--- config.mk ---
export PLATFORM = asap7
export DESIGN_NAME = seq_frame_tx
export DESIGN_NICKNAME = d
export VERILOG_FILES = /design/src/rtl/seq_frame_tx.sv
export SDC_FILE = /design/constraint.sdc
export NUM_CORES = 1
export LEC_CHECK = 0
export BUFFER_PORTS_ARGS = -buffer_cell BUFx2_ASAP7_75t_R
export CELL_PAD_IN_SITES_DETAIL_PLACEMENT = 1
export CELL_PAD_IN_SITES_GLOBAL_PLACEMENT = 1
export CORE_MARGIN = 2
export CORE_UTILIZATION = 45
export CORNER = WC
export CTS_CLUSTER_DIAMETER = 5
export DETAILED_ROUTE_END_ITERATION = 6
export GPL_ROUTABILITY_DRIVEN = 0
export PLACE_DENSITY = 0.76
export SLEW_MARGIN = 20
export SYNTH_ARGS = -nofsm -noshare
export SYNTH_HDL_FRONTEND = slang
export SYNTH_SLANG_ARGS = --single-unit
--- constraint.sdc ---
# times in ps, capacitances in fF
create_clock -name clk -period 450 [get_ports clk]
set_input_delay 45 -clock clk [delete_from_list [all_inputs] [get_ports clk]]
set_output_delay 45 -clock clk [all_outputs]
set_load 0.5 [all_outputs]
--- src/rtl/seq_frame_tx.sv ---
// Serial frame transmitter: sync pattern, MSB-first payload, optional
// even parity, then a fixed idle gap before the next byte is taken.
module seq_frame_tx #(
    parameter int PARITY_EN = 1,
    parameter int GAP_LEN   = 2
) (
    input  logic       clk,
    input  logic       reset,
    input  logic [7:0] data_in,
    input  logic       data_valid,
    output logic       data_ready,
    output logic       serial_out,
    output logic       tx_active,
    output logic       frame_done
);

    typedef enum logic [2:0] {
        IDLE,
        SYNC,
        DATA,
        PARITY,
        GAP
    } state_t;

    localparam logic [3:0] GAP_LAST = 4'(GAP_LEN - 1);

    state_t     state, state_n;
    logic [3:0] cnt, cnt_n;
    logic [7:0] sh, sh_n;
    logic       par, par_n;
    logic       ser_n, act_n, done_n;

    always_comb begin
        state_n = state;
        cnt_n   = cnt + 4'd1;
        sh_n    = sh;
        par_n   = par;
        unique case (state)
            IDLE: begin
                cnt_n = 4'd0;
                if (data_valid) begin
                    state_n = SYNC;
                    sh_n    = data_in;
                    par_n   = ^data_in;
                end
            end
            SYNC: begin
                if (cnt == 4'd3) begin
                    state_n = DATA;
                    cnt_n   = 4'd0;
                end
            end
            DATA: begin
                sh_n = {sh[6:0], 1'b0};
                if (cnt == 4'd7) begin
                    state_n = (PARITY_EN != 0) ? PARITY : GAP;
                    cnt_n   = 4'd0;
                end
            end
            PARITY: begin
                state_n = GAP;
                cnt_n   = 4'd0;
            end
            GAP: begin
                if (cnt == GAP_LAST) begin
                    state_n = IDLE;
                    cnt_n   = 4'd0;
                end
            end
            default: begin
                state_n = IDLE;
                cnt_n   = 4'd0;
            end
        endcase

        // Outputs are precomputed from the next state so they can be flopped.
        ser_n  = 1'b0;
        act_n  = 1'b0;
        done_n = 1'b0;
        unique case (state_n)
            SYNC: begin
                ser_n = ~cnt_n[0];
                act_n = 1'b1;
            end
            DATA: begin
                ser_n = sh_n[7];
                act_n = 1'b1;
            end
            PARITY: begin
                ser_n = par_n;
                act_n = 1'b1;
            end
            GAP: begin
                done_n = (cnt_n == GAP_LAST);
            end
            default: begin
                ser_n = 1'b0;
            end
        endcase
    end

    always_ff @(posedge clk) begin
        if (reset) begin
            state      <= IDLE;
            cnt        <= 4'd0;
            sh         <= 8'd0;
            par        <= 1'b0;
            data_ready <= 1'b1;
            serial_out <= 1'b0;
            tx_active  <= 1'b0;
            frame_done <= 1'b0;
        end else begin
            state      <= state_n;
            cnt        <= cnt_n;
            sh         <= sh_n;
            par        <= par_n;
            data_ready <= (state_n == IDLE);
            serial_out <= ser_n;
            tx_active  <= act_n;
            frame_done <= done_n;
        end
    end

endmodule

==> summary.md, run 1 <==
| Metric | Value |
|---|---|
| Worst path buffer plus inverter count | `1` |
| Post-Syn Nets | `roughly 140` |
| Post-Synthesis Cell Area | `between 15 and 20 um^2` |
| Final std cells w/o fill | `188` |
| Synth Area per Inst | `approximately 0.13 um^2` |
| Cell chosen for the clock root | `BUFx2_ASAP7_75t_R` |
| Total count of max-transition violations in the final report | `0` |
| Cell count after placement | `roughly 180` |
| Worst-skew pair later-pin latency | `70 ps` |
| Worst hold slack | `27.5 ps` |
| Number of buffers on the longest clock path | `2` |
| Number of maximum-capacitance violations | `0` |
| Area contributors post-synth | `DFFHQNx1_ASAP7_75t_R, XNOR2x2_ASAP7_75t_R, NOR2x1_ASAP7_75t_R` |
| Final WS setup | `43.1 ps` |
| Ordered cell list for the critical path | `AND4x2 -> BUFx2 -> NAND2x1 -> OA211x2 -> NOR2x1` |
| Placeable Area | `35.9 um^2` |
| Number of buffers inserted to repair setup after CTS | `0` |
| FF-to-FF setup slack | `approximately 43 ps` |
| DRT Wirelength | `319 um` |
| Synth-to-layout area growth | `12.0%` |
| Setup Total Neg Slack | `0 ps` |
| Starting Density | `46.9%` |
| Post-Synthesis Cells | `approximately 130` |
| Floorplan die height | `10.1 um` |
| Drt wl/cell | `1.70 um` |
| Leakage power of the design | `208 nW` |
| Compound-Gate Fraction of Synth Area | `17.7%` |
| Endpoint of the worst register-to-register path | `sh[4]$_SDFFE_PP0P_` |
| Fraction of the yosys area taken by sequential cells | `34.6%` |
| Pwr/cell area | `4550 nW/um^2` |
| Endpoint of the most critical setup path | `sh[4]$_SDFFE_PP0P_` |
| Dominant cell by count in the synthesized netlist | `DFFHQNx1_ASAP7_75t_R` |
| Data required time of the critical path | `499 ps` |
| Worst path slowest cell | `DFFHQNx1_ASAP7_75t_R` |
| Vias per cell | `6.04` |
| Io pins | `15` |
| Detail Route Antenna Nets | `0` |
| Dominant delay contributor by cell family on the critical path | `flip-flops` |
| Arrival @ worst endpoint | `456 ps` |
| Cell variety after synth | `26` |
| Simple-gate area share of the yosys netlist | `29.3%` |
| Number of flip-flops and latches in the synthesized netlist | `20` |
| Shortest clock period the worst path allows after layout | `about 410 ps` |
| Highest clock rate | `2460 MHz` |
| Port Buffer Count | `14` |
| Via total after detailed routing | `1135` |
| Wire length of the first global-routing pass | `507 um` |
| Count of TritonRoute iterations in the first routing pass | `3` |
| Worst r2r src | `state[0]$_SDFF_PP0_` |
| Adder and majority cell fraction of the synthesized area | `0%` |
| Count of inserted antenna diode cells | `0` |
| Final number of setup-violating endpoints | `0` |
| Hold Fails Final Rpt | `0` |
| Final setup skew | `5.78 ps` |
| Peak supply drop | `between 1 and 1.5 mV` |
| Total Die Area | `102 um^2` |
| Quantity of gates resized following cts | `0` |
| Async set or reset register ratio after synthesis | `0%` |
| Crit path depth | `5` |
| Sinks on the clock net | `20` |
| Leading cell types by count after synthesis | `DFFHQNx1_ASAP7_75t_R, NOR2x1_ASAP7_75t_R, INVx1_ASAP7_75t_R` |
| Tot GR Track Use | `3.90%` |
| RSZ-0062 raised after global routing | `no` |
| Clock transition at path regs | `55 ps` |
| Fraction of final layout cells with drive strength greater than 1 | `approximately 38%` |
| First DRT Iteration DRCs | `42` |
| Cell type contributing the most total cell area after synthesis | `DFFHQNx1_ASAP7_75t_R` |
| Max transition margin | `59.7%` |
| Crit path launch | `state[0]$_SDFF_PP0_` |
| Combinational family with the most area after synthesis | `simple AND/OR/NAND/NOR gates` |
| Final cycle utilization of the critical path | `roughly 90%` |
| Post-synth top area share | `34.6%` |
| Largest net degree at the start of global routing | `15` |
| Crit path kind | `flip-flop to flip-flop` |
| Slowest stage delay, CP | `140 ps` |
| Final net count | `156` |
| Detailed-placement wirelength estimate | `255 um` |
| Max FO, Critical Path | `10` |
| Pre-CTS setup slack | `52.0 ps` |
| Kind of launch point of the worst setup path | `flip-flop` |
| Actual transition at the worst max-transition pin | `approximately 130 ps` |
| Die X | `10.1 um` |
| Number of hold buffers added after cts | `0` |
| Total congestion overflow | `0` |
| Yosys warning total | `1` |
| Post-synthesis share of cell area spent on xor and xnor gates | `between 10% and 20%` |
| Reg2reg path depth | `5` |
| Result of the run | `finished clean` |
| Remaining design rule violation count | `0` |
| Setup crit end kind | `flip-flop` |
| Clock tree from TritonCTS | `built` |
| Dominant synthesized flop cell | `DFFHQNx1_ASAP7_75t_R` |
| Worst hold-check path type | `input pin to flip-flop` |
| Row count | `22` |
| Deepest level of the CTS H-tree | `1` |
| Via count of the first global-routing pass | `around 1100` |
| Clock buffer count from CTS | `3` |
-- cells by family (layout without fill, tap and decap cells) --
group,count (synthesis),count (layout)
flip-flops,20,20
buffers and inverters,20,33
AO/OA/AOI/OAI,28,28
XOR/XNOR,11,11
AND/OR/NAND/NOR,52,52
-- worst register-to-register path, stage delays in order, from the launching register on --
cell                  delay (ps)
DFFHQNx1_ASAP7_75t_R         140
AND4x2_ASAP7_75t_R            83
BUFx2_ASAP7_75t_R             62
NAND2x1_ASAP7_75t_R           24
OA211x2_ASAP7_75t_R           61
NOR2x1_ASAP7_75t_R            16
-- report_power, final --
group / total [W] / internal, W / switching, W / leakage [nW]
sequential: 0.0000459 / 0.0000440 / 0.00000181 / 53.9
combinational: 0.0000184 / 0.00000995 / 0.00000833 / 149
clock: 0.0000216 / 0.00000852 / 0.0000131 / 4.71
total: 0.0000859 / 0.0000625 / 0.0000232 / 208
-- state kept, by name, indices dropped and copies added (netlist names) --
register / cells
par: 1
cnt: 4
tx_active: 1
sh: 8
frame_done: 1
state: 3
data_ready: 1
serial_out: 1
-- worst min path at each step --
stage	endpoint	from	cells past startpoint	slack [ps]
floorplan	state[0]$_SDFF_PP0_	reset	1	40
global placement	sh[0]$_SDFFE_PP0P_	sh[0]$_SDFFE_PP0P_	2	100
detailed placement	sh[0]$_SDFFE_PP0P_	sh[0]$_SDFFE_PP0P_	2	100
CTS	sh[0]$_SDFFE_PP0P_	data_in[0]	4	26
global route	sh[0]$_SDFFE_PP0P_	data_in[0]	4	28
finish	sh[0]$_SDFFE_PP0P_	data_in[0]	4	27
-- layout by cell type, fill, tap and decap left out --
cell type,instances
DFFHQNx1_ASAP7_75t_R,20
XNOR2x2_ASAP7_75t_R,9
AND4x1_ASAP7_75t_R,2
AOI211x1_ASAP7_75t_R,1
AND3x1_ASAP7_75t_R,3
OA21x2_ASAP7_75t_R,8
NOR2x1_ASAP7_75t_R,16
AND3x2_ASAP7_75t_R,1
AOI21x1_ASAP7_75t_R,2
OA211x2_ASAP7_75t_R,7
AND2x4_ASAP7_75t_R,1
XOR2x2_ASAP7_75t_R,2
OR3x1_ASAP7_75t_R,10
BUFx4f_ASAP7_75t_R,1
NAND2x1_ASAP7_75t_R,11
AO21x1_ASAP7_75t_R,7
AND4x2_ASAP7_75t_R,1
OR4x1_ASAP7_75t_R,2
BUFx2_ASAP7_75t_R,19
AO21x2_ASAP7_75t_R,1
AND2x2_ASAP7_75t_R,3
OAI21x1_ASAP7_75t_R,2
AND5x1_ASAP7_75t_R,1
INVx1_ASAP7_75t_R,13
AND5x2_ASAP7_75t_R,1
-- per-stage QoR --
step | total power [W] | instance area, um^2 | util, %
4_1_cts | 0.0000864 | 18.9 | 52.6
3_3_place_gp | 0.0000658 | 18.5 | 51.6
2_1_floorplan | 0.0000634 | 16.9 | -
5_1_grt | 0.0000887 | 18.9 | 52.6
3_5_place_dp | 0.0000661 | 18.5 | 51.6
6_report | 0.0000859 | 18.9 | 52.6
-- per-layer routing --
layer	track usage (%)	vias to the layer above	wire [um]
M7	0	-	0
M6	0	0	0
M5	1.78	0	14
M4	1.45	12	28
M3	7.48	49	145
M2	8.32	610	130
M1	-	464	-
-- cell type report --
type,instances,area [um^2]
inverters,13,0.569
clock buffers,4,0.335
repair buffers,16,1.17
fillers,251,17.0
flip-flops and latches,20,5.83
well taps,44,1.28
multi-input cells,91,9.70
Power figures use the tool's default switching activity.
==> inputs of run 2 (changes only) <==
Settings changed: CTS_BUF_LIST from default to BUFx4_ASAP7_75t_R BUFx8_ASAP7_75t_R BUFx16f_ASAP7_75t_R.
==> summary.md, run 2 (same netlist as run 1, synthesis figures left out) <==
| Metric | Value |
|---|---|
| Clock buffer count from CTS | `3 (unchanged)` |
| Total congestion overflow | `0 (unchanged)` |
| Actual transition at the worst max-transition pin | `129 ps (-0.118 ps)` |
| Remaining design rule violation count | `0 (unchanged)` |
| Number of hold buffers added after cts | `0 (unchanged)` |
| Shortest clock period the worst path allows after layout | `401 ps (-6.07 ps)` |
| Total Die Area | `102 um^2 (unchanged)` |
| Reg2reg path depth | `5 (unchanged)` |
| Critical hold path startpoint | `data_in[0]` |
| Max transition margin | `59.7% (about the same)` |
| RSZ-0062 raised after global routing | `no` |
| Number of buffers inserted to repair setup after CTS | `0 (unchanged)` |
| Deepest level of the CTS H-tree | `1 (unchanged)` |
| Die X | `10.1 um (unchanged)` |
| Crit path kind | `flip-flop to flip-flop` |
| Drt wl/cell | `1.69 um (-0.63%)` |
| Final net count | `156 (unchanged)` |
| Port Buffer Count | `14 (unchanged)` |
| Worst hold-check path type | `input pin to flip-flop` |
| Arrival @ worst endpoint | `454 ps (-2 ps)` |
| Final number of setup-violating endpoints | `0 (unchanged)` |
| Max FO, Critical Path | `10 (unchanged)` |
| Setup Total Neg Slack | `0 ps (unchanged)` |
| Final cycle utilization of the critical path | `89.1% (-1.3 points)` |
| Via count of the first global-routing pass | `1131 (-0.26%)` |
| Row count | `22 (unchanged)` |
| WHS Endpoint | `sh[0]$_SDFFE_PP0P_` |
| Total count of max-transition violations in the final report | `0 (unchanged)` |
| Wire length of the first global-routing pass | `507 um (unchanged)` |
| Count of TritonRoute iterations in the first routing pass | `3 (unchanged)` |
| Cell chosen for the clock root | `BUFx4_ASAP7_75t_R` |
| Leading cell types in the layout, fill and taps excluded | `DFFHQNx1_ASAP7_75t_R, NOR2x1_ASAP7_75t_R, BUFx2_ASAP7_75t_R, INVx1_ASAP7_75t_R, NAND2x1_ASAP7_75t_R` |
| Placeable Area | `35.9 um^2 (unchanged)` |
| Setup crit end kind | `flip-flop` |
| Starting Density | `46.9% (unchanged)` |
| Worst path buffer plus inverter count | `1 (unchanged)` |
| Highest clock rate | `2490 MHz (+1.5%)` |
| Pre-CTS setup slack | `52.0 ps (unchanged)` |
| Floorplan die height | `10.1 um (unchanged)` |
| Io pins | `15 (unchanged)` |
| Max reg flops | `8 (unchanged)` |
| Synth-to-layout area growth | `12.9%` |
| Final core utilization | `53.0% (+0.41 points)` |
| Data required time of the critical path | `504 ps (+4 ps)` |
| First DRT Iteration DRCs | `37 (-12%)` |
| Fraction of final layout cells with drive strength greater than 1 | `37.5% (unchanged)` |
| Pwr/cell area | `4850 nW/um^2 (+6.6%)` |
| Number of fillers in the final layout | `256 (+2.0%)` |
| Result of the run | `finished clean` |
| Cells on Worst Hold Path | `4 (unchanged)` |
| Vias per cell | `6.17 (+2.2%)` |
| Final setup skew | `3.52 ps (-2.27 ps)` |
| Largest regs | `sh x8, cnt x4, state x3` |
| DRT Wirelength | `317 um (-0.63%)` |
| Number of buffers on the longest clock path | `2 (unchanged)` |
| Kind of launch point of the worst setup path | `flip-flop` |
| Slowest stage delay, CP | `133 ps (-6 ps)` |
| Detailed-placement wirelength estimate | `255 um (unchanged)` |
| Leakage power of the design | `211 nW (+1.7%)` |
| Final WS setup | `49.2 ps (+6.07 ps)` |
| Quantity of gates resized following cts | `0 (unchanged)` |
| Clock tree from TritonCTS | `built` |
| Worst-skew pair later-pin latency | `74 ps (+4 ps)` |
| Detail Route Antenna Nets | `0 (unchanged)` |
| Tot GR Track Use | `3.88% (-0.028 points)` |
| Number of maximum-capacitance violations | `0 (unchanged)` |
| Leading cell type in the layout, fill and taps excluded | `DFFHQNx1_ASAP7_75t_R` |
| Via total after detailed routing | `1160 (+2.2%)` |
| Largest net degree at the start of global routing | `15 (unchanged)` |
| Hold Fails Final Rpt | `0 (unchanged)` |
| Clock transition at path regs | `33 ps (-22 ps)` |
| FF-to-FF setup slack | `49 ps (+6 ps)` |
| Worst path slowest cell | `DFFHQNx1_ASAP7_75t_R` |
| Dominant delay contributor by cell family on the critical path | `flip-flops` |
| Worst r2r src | `state[0]$_SDFF_PP0_` |
| Sinks on the clock net | `20 (unchanged)` |
| Peak supply drop | `1.35 mV (+0.55%)` |
| Register bank with the most flops | `sh` |
| Endpoint of the worst register-to-register path | `sh[4]$_SDFFE_PP0P_` |
| Ordered cell list for the critical path | `AND4x2 -> BUFx2 -> NAND2x1 -> OA211x2 -> NOR2x1` |
| Count of inserted antenna diode cells | `0 (unchanged)` |
## run 2: final cells by class
class,instances,area (um^2),share of cell area (%)
Sequential cell,20,5.83,30.7
Inverter,13,0.569,2.99
Clock buffer,4,0.481,2.53
Tap cell,44,1.28,6.74
Timing Repair Buffer,16,1.17,6.13
Multi-Input combinational cell,91,9.70,51.0
## run 2: worst max-delay path by stage
stage                         from                    end  slack, ps  cells after the start
2_1_floorplan    cnt[3]$_SDFF_PP0_  frame_done$_SDFF_PP0_        109                      5
3_3_place_gp   state[0]$_SDFF_PP0_     sh[4]$_SDFFE_PP0P_         60                      5
3_5_place_dp   state[0]$_SDFF_PP0_     sh[4]$_SDFFE_PP0P_         52                      5
4_1_cts        state[0]$_SDFF_PP0_     sh[4]$_SDFFE_PP0P_         51                      5
5_1_grt        state[0]$_SDFF_PP0_     sh[3]$_SDFFE_PP0P_         38                      5
6_report       state[0]$_SDFF_PP0_     sh[4]$_SDFFE_PP0P_         49                      5
## run 2: worst reg2reg max path: stages, from the launching register on
cell and delay [ps]:
DFFHQNx1_ASAP7_75t_R 133, AND4x2_ASAP7_75t_R 83, BUFx2_ASAP7_75t_R 62, NAND2x1_ASAP7_75t_R 25, OA211x2_ASAP7_75t_R 61, NOR2x1_ASAP7_75t_R 16
## run 2: layer usage
metal  wire length, um  track usage (%)  vias up
M7                   0                0        -
M6                   0                0        0
M4                  31             1.45       11
M1                   -                -      464
M3                 144             7.48       66
M2                 128             8.39      619
M5                  13             1.53        0
## run 2: report_power, final
group	internal, W	leakage (nW)	switching, W	total, W
clock network	0.0000152	8.25	0.0000125	0.0000278
registers	0.0000442	53.9	0.00000179	0.0000460
logic	0.00000995	149	0.00000835	0.0000185
## run 2: through the flow
stage | total power, W | hold slack, ps | instances | area, um^2
floorplan | 0.0000634 | 40.3 | 131 | 16.9
global placement | 0.0000658 | 100 | 184 | 18.5
detailed placement | 0.0000661 | 100 | 184 | 18.5
CTS | 0.0000930 | 29.0 | 188 | 19.0
global route | 0.0000951 | 32.5 | 188 | 19.0
finish | 0.0000923 | 29.6 | 188 | 19.0
==> inputs of run 3 (changes only) <==
Settings changed: CELL_PAD_IN_SITES_GLOBAL_PLACEMENT 1 to 2, CORE_UTILIZATION 45 to 38, PLACE_DENSITY 0.76 to 0.77.
==> summary.md, run 3 (same netlist as run 1, synthesis figures left out) <==
| Metric | Value |
|---|---|
| Reg2reg path depth | `5 (unchanged)` |
| Final core utilization | `44.6% (-8.4 points)` |
| Max FO, Critical Path | `10 (unchanged)` |
| Hold Fails Final Rpt | `0 (unchanged)` |
| First DRT Iteration DRCs | `21 (-43%)` |
| Final number of setup-violating endpoints | `0 (unchanged)` |
| Row count | `24 (+9.1%)` |
| Area of the multi-input gates | `9.70 um^2 (unchanged)` |
| Final cycle utilization of the critical path | `83.0% (-6.1 points)` |
| RSZ-0062 raised after global routing | `no` |
| Setup crit end kind | `flip-flop` |
| Clock tree from TritonCTS | `built` |
| Clock transition at path regs | `33 ps (about the same)` |
| Number of maximum-capacitance violations | `0 (unchanged)` |
| Largest net degree at the start of global routing | `15 (unchanged)` |
| Final setup skew | `4.10 ps (+0.586 ps)` |
| Worst path buffer plus inverter count | `1 (unchanged)` |
| Crit path kind | `flip-flop to flip-flop` |
| Final net count | `157 (+0.64%)` |
| Number of hold buffers added after cts | `0 (unchanged)` |
| Io pins | `15 (unchanged)` |
| Placeable Area | `42.7 um^2 (+19%)` |
| Quantity of gates resized following cts | `0 (unchanged)` |
| Tot GR Track Use | `3.70% (-0.18 points)` |
| DRT Wirelength | `327 um (+3.2%)` |
| Slowest stage delay, CP | `122 ps (-12 ps)` |
| Share of total power in combinational logic | `21.8% (+1.8 points)` |
| Crit path launch | `state[2]$_SDFF_PP0_` |
| Leading cell types in the layout, fill and taps excluded | `DFFHQNx1_ASAP7_75t_R, BUFx2_ASAP7_75t_R, NOR2x1_ASAP7_75t_R, INVx1_ASAP7_75t_R, NAND2x1_ASAP7_75t_R` |
| Leakage power of the design | `209 nW (-1.1%)` |
| Result of the run | `finished clean` |
| Detail Route Antenna Nets | `0 (unchanged)` |
| Cell chosen for the clock root | `BUFx4_ASAP7_75t_R` |
| Actual transition at the worst max-transition pin | `118 ps (-10.7 ps)` |
| Synth-to-layout area growth | `13.0% (about the same)` |
| Register bank with the most flops | `sh` |
| Kind of launch point of the worst setup path | `flip-flop` |
| Number of buffers inserted to repair setup after CTS | `0 (unchanged)` |
| Number of buffers on the longest clock path | `2 (unchanged)` |
| Starting Density | `39.5% (-7.4 points)` |
| Via total after detailed routing | `1111 (-4.2%)` |
| Data required time of the critical path | `506 ps (+2 ps)` |
| Endpoint of the worst register-to-register path | `sh[2]$_SDFFE_PP0P_` |
| Highest clock rate | `2680 MHz (+7.3%)` |
| Ordered cell list for the critical path | `AND4x2 -> BUFx2 -> NAND2x1 -> OA211x2 -> NOR2x1` |
| Die X | `10.7 um (+5.3%)` |
| Endpoint of the most critical setup path | `sh[2]$_SDFFE_PP0P_` |
| Leading cell type in the layout, fill and taps excluded | `DFFHQNx1_ASAP7_75t_R` |
| Fraction of final layout cells with drive strength greater than 1 | `37.5% (unchanged)` |
| Pwr/cell area | `4540 nW/um^2 (-6.3%)` |
| Count of TritonRoute iterations in the first routing pass | `2 (-1)` |
| Total congestion overflow | `0 (unchanged)` |
| Shortest clock period the worst path allows after layout | `374 ps (-27.3 ps)` |
| Setup Total Neg Slack | `0 ps (unchanged)` |
| Worst-skew pair later-pin latency | `74 ps (about the same)` |
| Vias per cell | `5.79 (-6.2%)` |
| Max transition margin | `63.1% (+3.4 points)` |
| Clock buffer count from CTS | `3 (unchanged)` |
| Switching power of the nets | `0.0000226 W (-0.43%)` |
| Via count of the first global-routing pass | `1114 (-1.5%)` |
| Sinks on the clock net | `20 (unchanged)` |
| Wire length of the first global-routing pass | `533 um (+5.1%)` |
| Dominant delay contributor by cell family on the critical path | `flip-flops` |
| Fraction of power consumed by the clock network | `25.3% (-4.8 points)` |
| Count of inserted antenna diode cells | `0 (unchanged)` |
| Deepest level of the CTS H-tree | `1 (unchanged)` |
| Crit path depth | `5 (unchanged)` |
| Worst hold-check path type | `input pin to flip-flop` |
| Drt wl/cell | `1.70 um (+1.0%)` |
| Peak supply drop | `1.02 mV (-25%)` |
| Detailed-placement wirelength estimate | `256 um (+0.39%)` |
| Internal power consumption | `0.0000637 W (-8.2%)` |
| Register share of total power | `52.8% (+2.9 points)` |
| Worst r2r src | `state[2]$_SDFF_PP0_` |
| Arrival @ worst endpoint | `429 ps (-25 ps)` |
| Total Die Area | `114 um^2 (+11%)` |
| Port Buffer Count | `14 (unchanged)` |
| Remaining design rule violation count | `0 (unchanged)` |
| Worst path slowest cell | `DFFHQNx1_ASAP7_75t_R` |
| Largest regs | `sh x8, cnt x4, state x3` |
| Switching fraction of total power | `26.1% (+1.5 points)` |
| Total count of max-transition violations in the final report | `0 (unchanged)` |
| FF-to-FF setup slack | `76 ps (+27 ps)` |
| Number of fillers in the final layout | `293 (+14%)` |
| Max reg flops | `8 (unchanged)` |
| Register area | `5.83 um^2 (unchanged)` |
| Floorplan die height | `10.7 um (+5.3%)` |
run 3: layer usage:
| layer | wire length (um) | vias up | GRT usage [%] | share of wire [%] |
|---|---|---|---|---|
| M1 | - | 465 | - | - |
| M2 | 134 | 596 | 8.22 | 41 |
| M3 | 148 | 42 | 6.66 | 45 |
| M4 | 31 | 8 | 1.79 | 9.5 |
| M5 | 12 | 0 | 1.44 | 3.7 |
| M6 | 0 | 0 | 0 | 0 |
| M7 | 0 | - | 0 | 0 |
run 3: worst min path at each step:
stage                  startpoint             endpoint  slack, ps  depth (start not counted)
3_5_place_dp       par$_SDFF_PP0_       par$_SDFF_PP0_        101                          2
6_report               data_in[0]   sh[0]$_SDFFE_PP0P_         32                          4
2_1_floorplan               reset  state[0]$_SDFF_PP0_         40                          1
3_3_place_gp   sh[0]$_SDFFE_PP0P_   sh[0]$_SDFFE_PP0P_        102                          2
5_1_grt                data_in[0]   sh[0]$_SDFFE_PP0P_         34                          4
4_1_cts                data_in[0]   sh[0]$_SDFFE_PP0P_         32                          4
run 3: layout make-up:
class,instances,share of cell area [%]
clock buffer,3,1.61
inverter,13,2.99
multi-input combinational,91,50.9
sequential,20,30.6
tap,48,7.35
timing repair buffer,17,6.51
run 3: worst min-delay path, cell delays in order:
cell	delay [ps]
BUFx2_ASAP7_75t_R	26
NAND2x1_ASAP7_75t_R	18
OA21x2_ASAP7_75t_R	28
NOR2x1_ASAP7_75t_R	12
run 3: power by group through the flow:
stage / combinational [W] / sequential (W) / clock [W]
floorplan: 0.0000165 / 0.0000469 / 0
global placement: 0.0000189 / 0.0000473 / 0
detailed placement: 0.0000190 / 0.0000473 / 0
CTS: 0.0000191 / 0.0000457 / 0.0000222
global route: 0.0000199 / 0.0000458 / 0.0000232
finish: 0.0000189 / 0.0000457 / 0.0000219
run 3: per-stage QoR:
step                hold slack (ps)  cell area (um^2)  power [W]  cells  worst slack [ps]
floorplan                      40.3              16.9  0.0000634    131               109
global placement                102              18.7  0.0000662    189              78.9
detailed placement              101              18.7  0.0000663    189              75.3
CTS                            32.1              19.0  0.0000870    192              75.6
global route                   33.7              19.0  0.0000888    192              63.4
finish                         32.1              19.0  0.0000865    192              76.5
